$ cat config.mk
export PLATFORM = ihp-sg13g2
export DESIGN_NAME = seg7_scan_mux
export DESIGN_NICKNAME = d
export VERILOG_FILES = /design/src/rtl/seg7_pkg.sv /design/src/rtl/seg7_hex_dec.sv /design/src/rtl/seg7_scan_mux.sv
export SDC_FILE = /design/constraint.sdc
export NUM_CORES = 1
export LEC_CHECK = 0
export BUFFER_PORTS_ARGS = -buffer_cell sg13g2_buf_2
export CORE_MARGIN = 20
export CORE_UTILIZATION = 51
export DETAILED_ROUTE_END_ITERATION = 16
export PLACE_DENSITY = 0.73
export RECOVER_POWER = 50
export SYNTH_ARGS = -nofsm -noshare
export SYNTH_HDL_FRONTEND = slang
export SYNTH_HIERARCHICAL = 1
export SYNTH_SLANG_ARGS = --single-unit
$ cat constraint.sdc
create_clock -name clk -period 4.9 [get_ports clk]
set_input_delay 0.735 -clock clk [delete_from_list [all_inputs] [get_ports clk]]
set_output_delay 0.735 -clock clk [all_outputs]
set_load 0.01 [all_outputs]
$ cat src/rtl/seg7_pkg.sv
// Shared seven-segment constants: hex glyph table, dark pattern and
// a counter-width helper used by the scan driver.
package seg7_pkg;

  localparam logic [6:0] SEG_OFF = 7'h00;

  // seg[6:0] = g..a, bit 0 is segment a
  localparam logic [6:0] SEG7_HEX [16] = '{
    7'h3F, 7'h06, 7'h5B, 7'h4F,
    7'h66, 7'h6D, 7'h7D, 7'h07,
    7'h7F, 7'h6F, 7'h77, 7'h7C,
    7'h39, 7'h5E, 7'h79, 7'h71
  };

  // Counter width for a 0..n-1 range, never below one bit.
  function automatic int cw(input int n);
    return (n <= 2) ? 1 : $clog2(n);
  endfunction

endpackage

$ cat src/rtl/seg7_hex_dec.sv
// Combinational hex nibble to seven-segment decoder.
// Ports: nib (4-bit value in), seg (segments out, bit 0 = a).
module seg7_hex_dec
  import seg7_pkg::*;
(
  input  logic [3:0] nib,
  output logic [6:0] seg
);

  assign seg = SEG7_HEX[nib];

endmodule

$ cat src/rtl/seg7_scan_mux.sv
// Time-multiplexed N-digit seven-segment driver with double-buffered
// digit data, per-digit blank/blink/dp and selectable pin polarity.
// Ports: clk, rst (async high), en, load, digits, dp_in, blank, blink
// in; seg, dp, an (registered pins) and frame_tick out.
module seg7_scan_mux
  import seg7_pkg::*;
#(
  parameter int N_DIG      = 4,
  parameter int DIV        = 1000,
  parameter int BLINK_DIV  = 64,
  parameter bit ACTIVE_LOW = 1'b0
) (
  input  logic               clk,
  input  logic               rst,
  input  logic               en,
  input  logic               load,
  input  logic [4*N_DIG-1:0] digits,
  input  logic [N_DIG-1:0]   dp_in,
  input  logic [N_DIG-1:0]   blank,
  input  logic [N_DIG-1:0]   blink,
  output logic [6:0]         seg,
  output logic               dp,
  output logic [N_DIG-1:0]   an,
  output logic               frame_tick
);

  localparam int PW = cw(DIV);
  localparam int IW = cw(N_DIG);
  localparam int FW = cw(BLINK_DIV);

  localparam logic [PW-1:0] P_LAST = PW'(DIV - 1);
  localparam logic [IW-1:0] I_LAST = IW'(N_DIG - 1);
  localparam logic [FW-1:0] F_LAST = FW'(BLINK_DIV - 1);

  localparam logic [6:0]       SEG_POL = {7{ACTIVE_LOW}};
  localparam logic [N_DIG-1:0] AN_POL  = {N_DIG{ACTIVE_LOW}};

  logic [PW-1:0] pcnt;
  logic [IW-1:0] idx;
  logic [FW-1:0] fcnt;
  logic          phase;
  logic          bnd_q;

  logic               pend_v;
  logic [4*N_DIG-1:0] dig_p, dig_c;
  logic [N_DIG-1:0]   dp_p, dp_c;
  logic [N_DIG-1:0]   blank_p, blank_c;
  logic [N_DIG-1:0]   blink_p, blink_c;

  logic             slot_end;
  logic             frame_end;
  logic             commit;
  logic             dark;
  logic [3:0]       nib;
  logic [6:0]       hex_seg;
  logic [N_DIG-1:0] an_l;

  assign slot_end  = (pcnt == P_LAST);
  assign frame_end = slot_end && (idx == I_LAST);
  assign commit    = en && frame_end && pend_v;

  assign nib  = 4'(dig_c >> (4 * int'(idx)));
  assign dark = blank_c[idx] | (blink_c[idx] & phase);

  always_comb begin
    an_l      = '0;
    an_l[idx] = 1'b1;
  end

  seg7_hex_dec u_dec (
    .nib (nib),
    .seg (hex_seg)
  );

  // Scan counters: frozen while en is low.
  always_ff @(posedge clk or posedge rst) begin
    if (rst) begin
      pcnt  <= '0;
      idx   <= '0;
      fcnt  <= '0;
      phase <= 1'b0;
      bnd_q <= 1'b0;
    end else if (en) begin
      bnd_q <= frame_end;
      pcnt  <= slot_end ? '0 : pcnt + 1'b1;
      if (slot_end)
        idx <= frame_end ? '0 : idx + 1'b1;
      if (frame_end) begin
        if (fcnt == F_LAST) begin
          fcnt  <= '0;
          phase <= ~phase;
        end else begin
          fcnt <= fcnt + 1'b1;
        end
      end
    end
  end

  // Pending/committed buffers. A load coinciding with a commit
  // keeps pend_v set so the new data waits for the next boundary.
  always_ff @(posedge clk or posedge rst) begin
    if (rst) begin
      pend_v  <= 1'b0;
      dig_p   <= '0;
      dp_p    <= '0;
      blank_p <= '0;
      blink_p <= '0;
      dig_c   <= '0;
      dp_c    <= '0;
      blank_c <= '0;
      blink_c <= '0;
    end else begin
      if (commit) begin
        dig_c   <= dig_p;
        dp_c    <= dp_p;
        blank_c <= blank_p;
        blink_c <= blink_p;
      end
      if (load) begin
        dig_p   <= digits;
        dp_p    <= dp_in;
        blank_p <= blank;
        blink_p <= blink;
        pend_v  <= 1'b1;
      end else if (commit) begin
        pend_v <= 1'b0;
      end
    end
  end

  // Output registers hold pin-level values; a dark digit keeps its
  // anode so every slot draws the same duty cycle.
  always_ff @(posedge clk or posedge rst) begin
    if (rst) begin
      seg        <= SEG_OFF ^ SEG_POL;
      dp         <= ACTIVE_LOW;
      an         <= AN_POL;
      frame_tick <= 1'b0;
    end else begin
      seg        <= ((en && !dark) ? hex_seg : SEG_OFF) ^ SEG_POL;
      dp         <= (en & ~dark & dp_c[idx]) ^ ACTIVE_LOW;
      an         <= (en ? an_l : '0) ^ AN_POL;
      frame_tick <= en & bnd_q;
    end
  end

endmodule

# Yosys cells after proc, flatten, opt, wreduce, memory -nomap -nowiden
# Memory sizes are Yosys's and may differ from the RTL's.
# Index checks and enable logic that the tools add are counted.
# totals
regBits	90
input_bits	32
output_inout_bits	13
romBits	112
n_memories	1
# memory_table
memory	words	width	rd	rd_ports_with_merged_regs	write_ports	line	rtl
(no name shown)	16	7	1	0	0	seg7_hex_dec.sv:10	assign seg = SEG7_HEX[nib];
# classes
shift	1
n_lt_le_gt_ge	3
n_reduce_logical	10
bitwise_logic	8
n_mux	17
eq_ne	3
add_sub_neg	3
# ops
cell	n
$mux 7	3
$shr 16x4->4	1
$add 10x1->10 const B	1
$eq 10x10->1 const B	1
$mux 10	1
$add 6x1->6 const B	1
$bmux 1 s2	3
$eq 6x6->1 const B	1
$mux 1	6
$mux 6	1
$ge 5x5->1 const B	1
$logic_and 1x1->1	5
$not 4->5	1
$and 1x1->1	4
$mux 4	1
$reduce_and 2->1	2
$lt 2x3->1 const B	1
$reduce_and 3->1	1
$add 2x1->2 const B	1
$demux 1 s2	1
$eq 2x2->1 const B	1
$ge 2x1->1 const B	1
$mux 2	1
$not 1->1	2
3 further kinds	3

# Longest topological paths before layout
# Gate-level depths: netlist of run 1.
# depth
ltp_word	7
ltp_mapped	9
mapped_depth_nobuf	6

# By module
# The synthesis of run 1 kept the hierarchy.
# modules_own_cells
module	area_each_um2	instances	seq_area_each_um2	cells_each
seg7_scan_mux	6773.2	1	4409.0	254
seg7_hex_dec	348.3	1	0.0	31

# Worst setup path after synthesis of run 1
# Ideal clock, no wire load.
# synth_path
path_kind	input to register
start	input en
end	register blank_c[2]
required_time_ns	4.782
arrival_ns	1.737
n_path_buf	4
setup_ns	0.118
setup_slack_ns	3.045
cell_stages	8
cell_sequence	buf_8 > nand4_1 > buf_4 > nor4_2 > nand2_2 > buf_8 > buf_16 > mux2_1
# synth_via
elab_chain_cells	2
# synth_rtl
element	line	rtl
from (decl)	seg7_scan_mux.sv:15	input logic en,
$logic_and 1x1->1 (2 in a row)	seg7_scan_mux.sv:60	assign commit = en && frame_end && pend_v;
to (signal assigned)	seg7_scan_mux.sv:116	blank_c <= blank_p;
to (decl)	seg7_scan_mux.sv:47	logic [N_DIG-1:0] blank_p, blank_c;
# Every way passes these cells.
# A chain may end at the register's enable or synchronous reset.

# Worst setup path in the final report of run 1
# layout_path
start	input en
end	register dig_c[12]
# layout_via
elab_chain_cells	2
# layout_rtl
element	line	rtl
$logic_and 1x1->1 (2 in a row)	seg7_scan_mux.sv:60	
to (signal assigned)	seg7_scan_mux.sv:114	dig_c <= dig_p;
to (decl)	seg7_scan_mux.sv:45	logic [4*N_DIG-1:0] dig_p, dig_c;
# Every way passes these cells.

==> metrics.yaml, run 1 <==
outcome:
  outcome: "complete, but fails checks"
  violations: "max-fanout violations"
worst_hold_path:
  worst_hold_path_type: "flip-flop to flip-flop"
yosys:
  synthMuxAreaShare_pct: 18.17
  yosys_warnings: 4
  syn-num-nets: 317
  syn_area_per_cell_um2: 24.99
  syn_area_mm2: 0.007122
  synth-simple-area-share_pct: 8.866
  synth_comb_area_leader: "multiplexers"
  synth-compound-area-share_pct: 2.292
  ys.flop_type: "dfrbpq_1"
  ys_seq_area_share_pct: 61.91
  synthTopCellsByArea: "dfrbpq_1 62%, mux2_1 13%, xnor2_1 3.1%, mux4_1 2.7%, mux2_2 2.2%"
  syn_inst: 285
  synth_xor_area_share_pct: 3.873
  synth_area_leader_cell: "dfrbpq_1"
  yosys.cell_types.count: 32
  ys_ff_latch: 90
  synth_top_area_share_pct: 61.91
power_and_ir_drop:
  switching_power_uw: 225.0
  p_seq_share_pct: 68.7
  p_int_mw: 1.332
  p_total_mw: 1.557
  comb_power_share_pct: 4.2
  powerDensity_mw_per_mm2: 198.2
  irDropWorstVdd_v: 0.001712
  clkPwrFrac_pct: 27.1
  p_sw_share_pct: 14.45
  p_leak_nw: 394.8
route:
  totalWireLength_um: 9027
  vias_per_cell: 5.992
  wl_metal3_um: 4161
  wl_metal4_um: 52
  drtIter0Drc: 105
  drtAntennaViolNets: 0
  wl_per_cell_um: 24.73
  via_count: 2187
  drtPass1Iterations: 4
  wl_metal2_um: 4813
  drc: 0
worst_setup_path:
  critPathSlowestCell: "nand4_1"
  crit_required_ps: 5120
  critPathMaxStageDelay_ps: 330
  cp_common_cell: "buf_1"
  critPathLaunchType: "primary input"
  worst-endpoint-arrival_ps: 2070
  path_cells: "buf_1 -> nand4_1 -> nor4_2 -> nand2_2 -> buf_1 -> mux2_2"
  critical_path.max_fanout: 8
  endpoint_kind: "flip-flop"
  path_class: "primary input to flip-flop"
placement:
  dp_slack_ps: 2691
  hpwl_um: 7080
  io_buffer_count: 44
  place.gp.congestion: 0.5014
finish:
  seq_area_mm2: 0.004409
  final_layout_size_suffix_gt1_share_pct: 17.81
  nNetsFinal: 393
  mostFrequentLayoutCells: "90 x dfrbpq_1, 52 x mux2_1, 36 x buf_2, 35 x buf_1"
  n_fill_cell: 652
  layout_commonest_cell: "dfrbpq_1"
  antenna_cells: 0
  post-route-util_pct: 58.90
  area_growth_pct: 10.29
  multi_input_area_mm2: 0.002364
floorplan:
  rows: 30
  initial_core_util_pct: 53.40
  fp.dieH_um: 158.2
  tapCellCount: 0
  die-width_um: 158.2
  ioPinCount: 45
  core_area_mm2: 0.01334
  die-area_mm2: 0.02502
timing:
  max_freq_mhz: 539.0
  tightestPinTransition_ps: 381.8
  final.period_utilization_pct: 37.86
  hold_violations: 0
  rsz0062_at_grt: "false"
  drv_slew: 0
  slew_headroom_pct: 84.77
  drv_fanout: 1
  setup_violations: 0
  fin_tns_setup_ps: 0
  finalClockSkew_ps: 4.068
  fin_crit_ps: 1855
  hold-worst-slack_ps: 275.8
  fin_ws_ps: 3045
global_route:
  grt_usage_pct: 5.346
  grt_pass1_vias: 2415
  grt_pass1_wl_um: 14890
  grt-ovfl-total: 0
  antenna_found_initial: 0
  grt_max_degree: 17
clock_tree:
  clkLatencyLatePin_ps: 330
  cts_made_buffers: 17
  htree_levels: 4
  cts_root_buf: "buf_4"
  cts_resized: 0
  cts_setup_buffers: 0
  cts.sinks: 90
  cts_tree: "done"
  ctsLongestPathBuffers: 2
  ctsHoldBuffers: 0
  clkTransAtPathRegs_ps: 30
run:
  cap_violations: 0
## critical path: cells and delay by family
family,cells,cell delay [ps]
simple gates,3,850
buf+inv,2,290
mux,1,190
## registers in the layout (all words and copies together) (netlist names), 6 cells and up
register	count
dig_p	16
dig_c	16
seg	7
pcnt	10
fcnt	6
## layout make-up
class	instances	area share, %
multi-input cells	167	30.10
clock buffers	17	4.990
repair buffers	71	7.392
inverters	14	0.9702
clock inverters	6	0.4158
flip-flops and latches	90	56.13
## synthesized netlist by cell type, types with 4 or more instances
cell type  number
xnor2_1        15
dfrbpq_1       90
nand4_1         4
inv_1          14
a221oi_1        4
mux2_2          8
nand2_1         9
mux2_1         52
mux4_1          5
xor2_1          4
nand3_1         6
nand2b_1        4
buf_1           7
nor3_1          6
nor2b_1         6
nor2_1         20
## power by group through the flow
stage	registers [mW]	clock network, mW	logic [mW]
5_1_grt	1.08	0.456	0.0736
2_1_floorplan	1.08	0	0.0491
3_3_place_gp	1.08	0	0.0657
4_1_cts	1.07	0.429	0.0677
3_5_place_dp	1.08	0	0.0678
6_report	1.07	0.421	0.0660
## path summary, 6_finish.rpt
kind / from / endpoint / slack (ps) / depth (start not counted)
min in group asynchronous: rst / blink_p[0]$_DFFE_PP0P_ / 750 / 2
hold reg to reg: bnd_q$_DFFE_PP0P_ / frame_tick$_DFF_PP0_ / 280 / 1
setup reg to reg: pcnt[1]$_DFFE_PP0P_ / dig_c[12]$_DFFE_PP0P_ / 3270 / 5
setup / recovery: en / dig_c[12]$_DFFE_PP0P_ / 3040 / 6
max in group asynchronous: rst / dig_p[15]$_DFFE_PP0P_ / 3180 / 6
hold / removal: bnd_q$_DFFE_PP0P_ / frame_tick$_DFF_PP0_ / 280 / 1
## kinds of logic (layout without fill, tap and decap cells)
logic type	after synthesis	after routing
and+or+nand+nor	69	69
DFF	90	90
muxes	65	65
AOI/OAI and AO/OA	14	14
buffers and inverters	28	108
xor gates and xnor gates	19	19
## per-layer routing
layer	share of wire (%)	GRT usage [%]	vias up
Metal5	0	0	-
Metal4	0.58	0	0
Metal3	46	9.133	16
Metal2	53	12.62	953
Metal1	-	-	1218
## per-stage QoR
step | area (um^2) | instances
global placement | 7444 | 342
finish | 7855 | 365
floorplan | 7122 | 285
CTS | 7869 | 365
global route | 7855 | 365
detailed placement | 7444 | 342
Power figures use the tool's default switching activity.
==> run 2, diff against run 1 <==
clock period = 1.95 ns   (was 4.9 ns; I/O delays follow)
==> metrics.yaml, run 2 (same netlist as run 1, synthesis figures left out) <==
outcome:
  outcome: "complete, but fails checks"
  violations: "max-fanout violations"
route:
  drc: 0
  totalWireLength_um: 9465
  vias_per_cell: 6.122
  drtPass1Iterations: 4
  via_count: 2265
  drtAntennaViolNets: 0
  drtIter0Drc: 97
  wl_per_cell_um: 25.58
power_and_ir_drop:
  powerDensity_mw_per_mm2: 498.1
  p_leak_nw: 384.5
  p_total_mw: 3.937
  irDropWorstVdd_v: 0.007704
timing:
  tightestPinTransition_ps: 377.1
  hold_violations: 0
  fin_crit_ps: 1453
  drv_slew: 0
  rsz0062_at_grt: "false"
  hold-worst-slack_ps: 140.0
  fin_tns_setup_ps: 0
  final.period_utilization_pct: 74.50
  finalClockSkew_ps: 5.207
  setup_violations: 0
  max_freq_mhz: 688.4
  slew_headroom_pct: 84.96
  drv_fanout: 1
finish:
  final_layout_size_suffix_gt1_share_pct: 19.46
  layout_commonest_cell: "dfrbpq_1"
  area_growth_pct: 10.98
  final-instance-count-excl-fill: 370
  antenna_cells: 0
  nNetsFinal: 398
  n_fill_cell: 682
  mostFrequentLayoutCells: "90 x dfrbpq_1, 52 x mux2_1, 43 x buf_2, 33 x buf_1"
  reg_top3: "dig_c x16, dig_p x16, pcnt x10"
worst_setup_path:
  r2r_end: "seg[5]$_DFF_PP0_"
  r2r_slack_ps: 500
  r2r_cells: 8
  critical_path.max_fanout: 8
  critPathSlowestCell: "mux4_1"
  path_buf_inv: 4
  endpoint_kind: "flip-flop"
  worst-endpoint-arrival_ps: 1660
  critPathTopFamily: "buffers and inverters"
  path_cells: "buf_2 -> mux4_1 -> buf_1 -> inv_1 -> nor2_1 -> a221oi_1 -> inv_1 -> nor2_1"
  reg2reg_from: "idx[1]$_DFFE_PP0P_"
  critPathMaxStageDelay_ps: 310
  crit_required_ps: 2160
  critPathLaunchType: "flip-flop"
  path_class: "flip-flop to flip-flop"
worst_hold_path:
  hold_path_depth: 2
  hold_end: "dig_p[13]$_DFFE_PP0P_"
  worst_hold_path_type: "primary input to flip-flop"
  hp-start: "digits[13]"
placement:
  io_buffer_count: 44
  place.gp.congestion: 0.4978
  post-place-cells: 347
  hpwl_um: 7264
floorplan:
  initial_core_util_pct: 53.40
  die-area_mm2: 0.02502
  tapCellCount: 0
  rows: 30
  fp.dieH_um: 158.2
  die-width_um: 158.2
  core_area_mm2: 0.01334
  ioPinCount: 45
clock_tree:
  cts_root_buf: "buf_4"
  clkTransAtPathRegs_ps: 40
  cts_resized: 0
  cts_tree: "done"
  cts.sinks: 90
  cts_setup_buffers: 0
  cts_made_buffers: 17
  clkLatencyLatePin_ps: 340
  ctsHoldBuffers: 0
  htree_levels: 4
  ctsLongestPathBuffers: 2
global_route:
  grt_usage_pct: 5.609
  grt_pass1_vias: 2502
  grt_pass1_wl_um: 15360
  grt-ovfl-total: 0
  antenna_found_initial: 0
  grt_max_degree: 17
run:
  cap_violations: 0
run 2: changes by cell type in the layout (fill, tap and decap cells not counted):
cell   before  now
buf_2      36   43
buf_1      35   33
run 2: worst max-delay path by stage:
stage | startpoint | end | slack (ps) | depth (start not counted)
6_report | idx[1]$_DFFE_PP0P_ | seg[5]$_DFF_PP0_ | 500 | 8
5_1_grt | pcnt[5]$_DFFE_PP0P_ | dig_c[7]$_DFFE_PP0P_ | 360 | 5
4_1_cts | pcnt[7]$_DFFE_PP0P_ | dig_c[11]$_DFFE_PP0P_ | 500 | 5
3_5_place_dp | en | dig_c[11]$_DFFE_PP0P_ | 450 | 6
3_3_place_gp | en | dig_c[11]$_DFFE_PP0P_ | 530 | 6
2_1_floorplan | idx[1]$_DFFE_PP0P_ | seg[1]$_DFF_PP0_ | 460 | 9
run 2: per-stage QoR:
step	instance area [um^2]	util, %	setup slack (ps)
after floorplan	7123	-	458.7
after global placement	7484	56.12	532.8
after detailed placement	7484	56.12	452.9
after CTS	7909	59.31	495.7
after global routing	7904	59.27	364.3
final	7904	59.27	497.3
run 2: worst reg2reg max path, delay by kind of cell, from the launching register on:
kind / cells / stage delay [ps]
and+or+nand+nor: 2 / 130
AOI/OAI and AO/OA: 1 / 150
muxes: 1 / 310
buffers and inverters: 4 / 490
DFF: 1 / 240
run 2: final cells by class:
type                    instances  area [um^2]  share of cell area, %
clock inverters                 6        32.66                 0.4132
repair buffers                 76        629.6                  7.966
flip-flops and latches         90         4409                  55.79
multi-input cells             167         2364                  29.91
inverters                      14        76.20                 0.9642
clock buffers                  17        391.9                  4.959
run 2: power breakdown:
group,switching [mW],internal [mW]
Sequential,0.0658,2.62
Clock,0.451,0.628
Combinational,0.0706,0.0989
Total,0.587,3.35
run 2: routing by layer:
layer | global-route usage, % | vias to the layer above | part of all wire (%) | wire (um)
Metal4 | 0 | 0 | 1.5 | 142
Metal5 | 0 | - | 0 | 0
Metal2 | 12.97 | 1011 | 50 | 4739
Metal1 | - | 1230 | - | -
Metal3 | 9.791 | 24 | 48 | 4583
==> run 3, diff against run 2 <==
clock period = 1.34 ns   (was 1.95 ns; I/O delays follow)
==> metrics.yaml, run 3 (same netlist as run 1, synthesis figures left out) <==
floorplan:
  fp.dieH_um: 158.2
  core_area_mm2: 0.01334
  die-area_mm2: 0.02502
  ioPinCount: 45
  tapCellCount: 0
  rows: 30
  die-width_um: 158.2
  initial_core_util_pct: 53.40
worst_setup_path:
  r2r_cells: 7
  worst-endpoint-arrival_ps: 1470
  critPathLaunchType: "flip-flop"
  r2r_end: "seg[1]$_DFF_PP0_"
  cp-startpoint: "idx[1]$_DFFE_PP0P_"
  path_class: "flip-flop to flip-flop"
  reg2reg_from: "idx[1]$_DFFE_PP0P_"
  r2r_slack_ps: 80
  critical_path.max_fanout: 7
  crit_required_ps: 1560
  endpoint_kind: "flip-flop"
finish:
  nNetsFinal: 414
  area_growth_pct: 12.79
  mostFrequentLayoutCells: "89 x dfrbpq_1, 52 x mux2_1, 49 x buf_2, 43 x buf_1"
  final_layout_size_suffix_gt1_share_pct: 20.47
  fin_area_mm2: 0.008032
  antenna_cells: 0
  layout_commonest_cell: "dfrbpq_1"
  final-instance-count-excl-fill: 386
  reg_top3: "dig_c x16, dig_p x16, pcnt x10"
  post-route-util_pct: 60.23
worst_hold_path:
  hp-start: "digits[0]"
  worst_hold_path_type: "primary input to flip-flop"
  hold_end: "dig_p[0]$_DFFE_PP0P_"
  hold_path_depth: 2
timing:
  final.period_utilization_pct: 93.66
  tightestPinTransition_ps: 238.3
  drv_slew: 0
  drv_fanout: 1
  fin_crit_ps: 1255
  max_freq_mhz: 796.8
  rsz0062_at_grt: "false"
  hold_violations: 0
  setup_violations: 0
  fin_ws_ps: 84.97
  fin_tns_setup_ps: 0
  finalClockSkew_ps: 8.174
  slew_headroom_pct: 90.50
clock_tree:
  cts.sinks: 90
  cts_tree: "done"
  cts_root_buf: "buf_4"
  cts_made_buffers: 17
  clkTransAtPathRegs_ps: 30
  clkLatencyLatePin_ps: 340
  ctsLongestPathBuffers: 2
  ctsHoldBuffers: 0
  htree_levels: 4
route:
  vias_per_cell: 6.000
  drtAntennaViolNets: 0
  wl_per_cell_um: 25.32
  drtPass1Iterations: 4
  totalWireLength_um: 9775
  drc: 0
  drtIter0Drc: 69
  via_count: 2316
placement:
  dp_slack_ps: -12.18
  hpwl_um: 7586
  post-place-cells: 362
  dpl_cell_area_mm2: 0.007637
  io_buffer_count: 44
  place.gp.congestion: 0.4869
global_route:
  grt_pass1_vias: 2487
  grt_pass1_wl_um: 15830
  grt_max_degree: 17
  grt_usage_pct: 5.824
  grt-ovfl-total: 0
  antenna_found_initial: 0
run:
  cap_violations: 0
outcome:
  violations: "max-fanout violations"
  outcome: "complete, but fails checks"
power_and_ir_drop:
  powerDensity_mw_per_mm2: 715.4
  p_leak_nw: 388.6
  irDropWorstVdd_v: 0.005563
-- run 3: worst max-delay path, cell delays in order (launching register included) --
cell      delay, ps
dfrbpq_2        240
mux4_1          230
buf_1           140
inv_1            90
a21o_1          130
a221oi_1        170
inv_1            60
nor2_1           60
-- run 3: through the flow --
stage | hold WS, ps | power [mW]
final | 46.64 | 5.747
after global routing | 16.63 | 5.931
after CTS | 32.83 | 5.793
after detailed placement | 274.4 | 4.231
after global placement | 268.3 | 4.219
after floorplan | 259.1 | 4.103
-- run 3: what timing repair did --
| item | in CTS | in global routing |
|---|---|---|
| pin swaps | 0 | 1 |
| cloned | 0 | 0 |
| setup endpoints to repair | 2 | 18 |
| setup buffers | 0 | 1 |
| resized for setup | 1 | 1 |
-- run 3: worst max-delay path by stage --
stage,depth (start not counted),to
4_1_cts,5,dig_c[7]$_DFFE_PP0P_
5_1_grt,7,seg[1]$_DFF_PP0_
3_5_place_dp,7,seg[1]$_DFF_PP0_
6_report,7,seg[1]$_DFF_PP0_
3_3_place_gp,7,seg[1]$_DFF_PP0_
2_1_floorplan,8,blank_c[2]$_DFFE_PP0P_
-- run 3: area by class of cell --
type	count	area, um^2
clock buffers	17	391.9
multi-input cells	167	2364
clock inverters	6	32.66
fillers	641	5303
flip-flops and latches	90	4411
inverters	14	76.20
repair buffers	92	756.6
-- run 3: metal layers --
layer,part of all wire (%),vias up,GRT usage [%],wire length [um]
Metal4,0.86,2,0,84
Metal1,-,1265,-,-
Metal5,0.031,-,0,3
Metal2,54,1019,14.60,5311
Metal3,45,30,9.290,4375
-- run 3: report_power, final --
group	switching, mW	total [mW]	internal, mW
clock network	0.645	1.56	0.914
registers	0.0691	3.89	3.82
logic	0.141	0.302	0.161
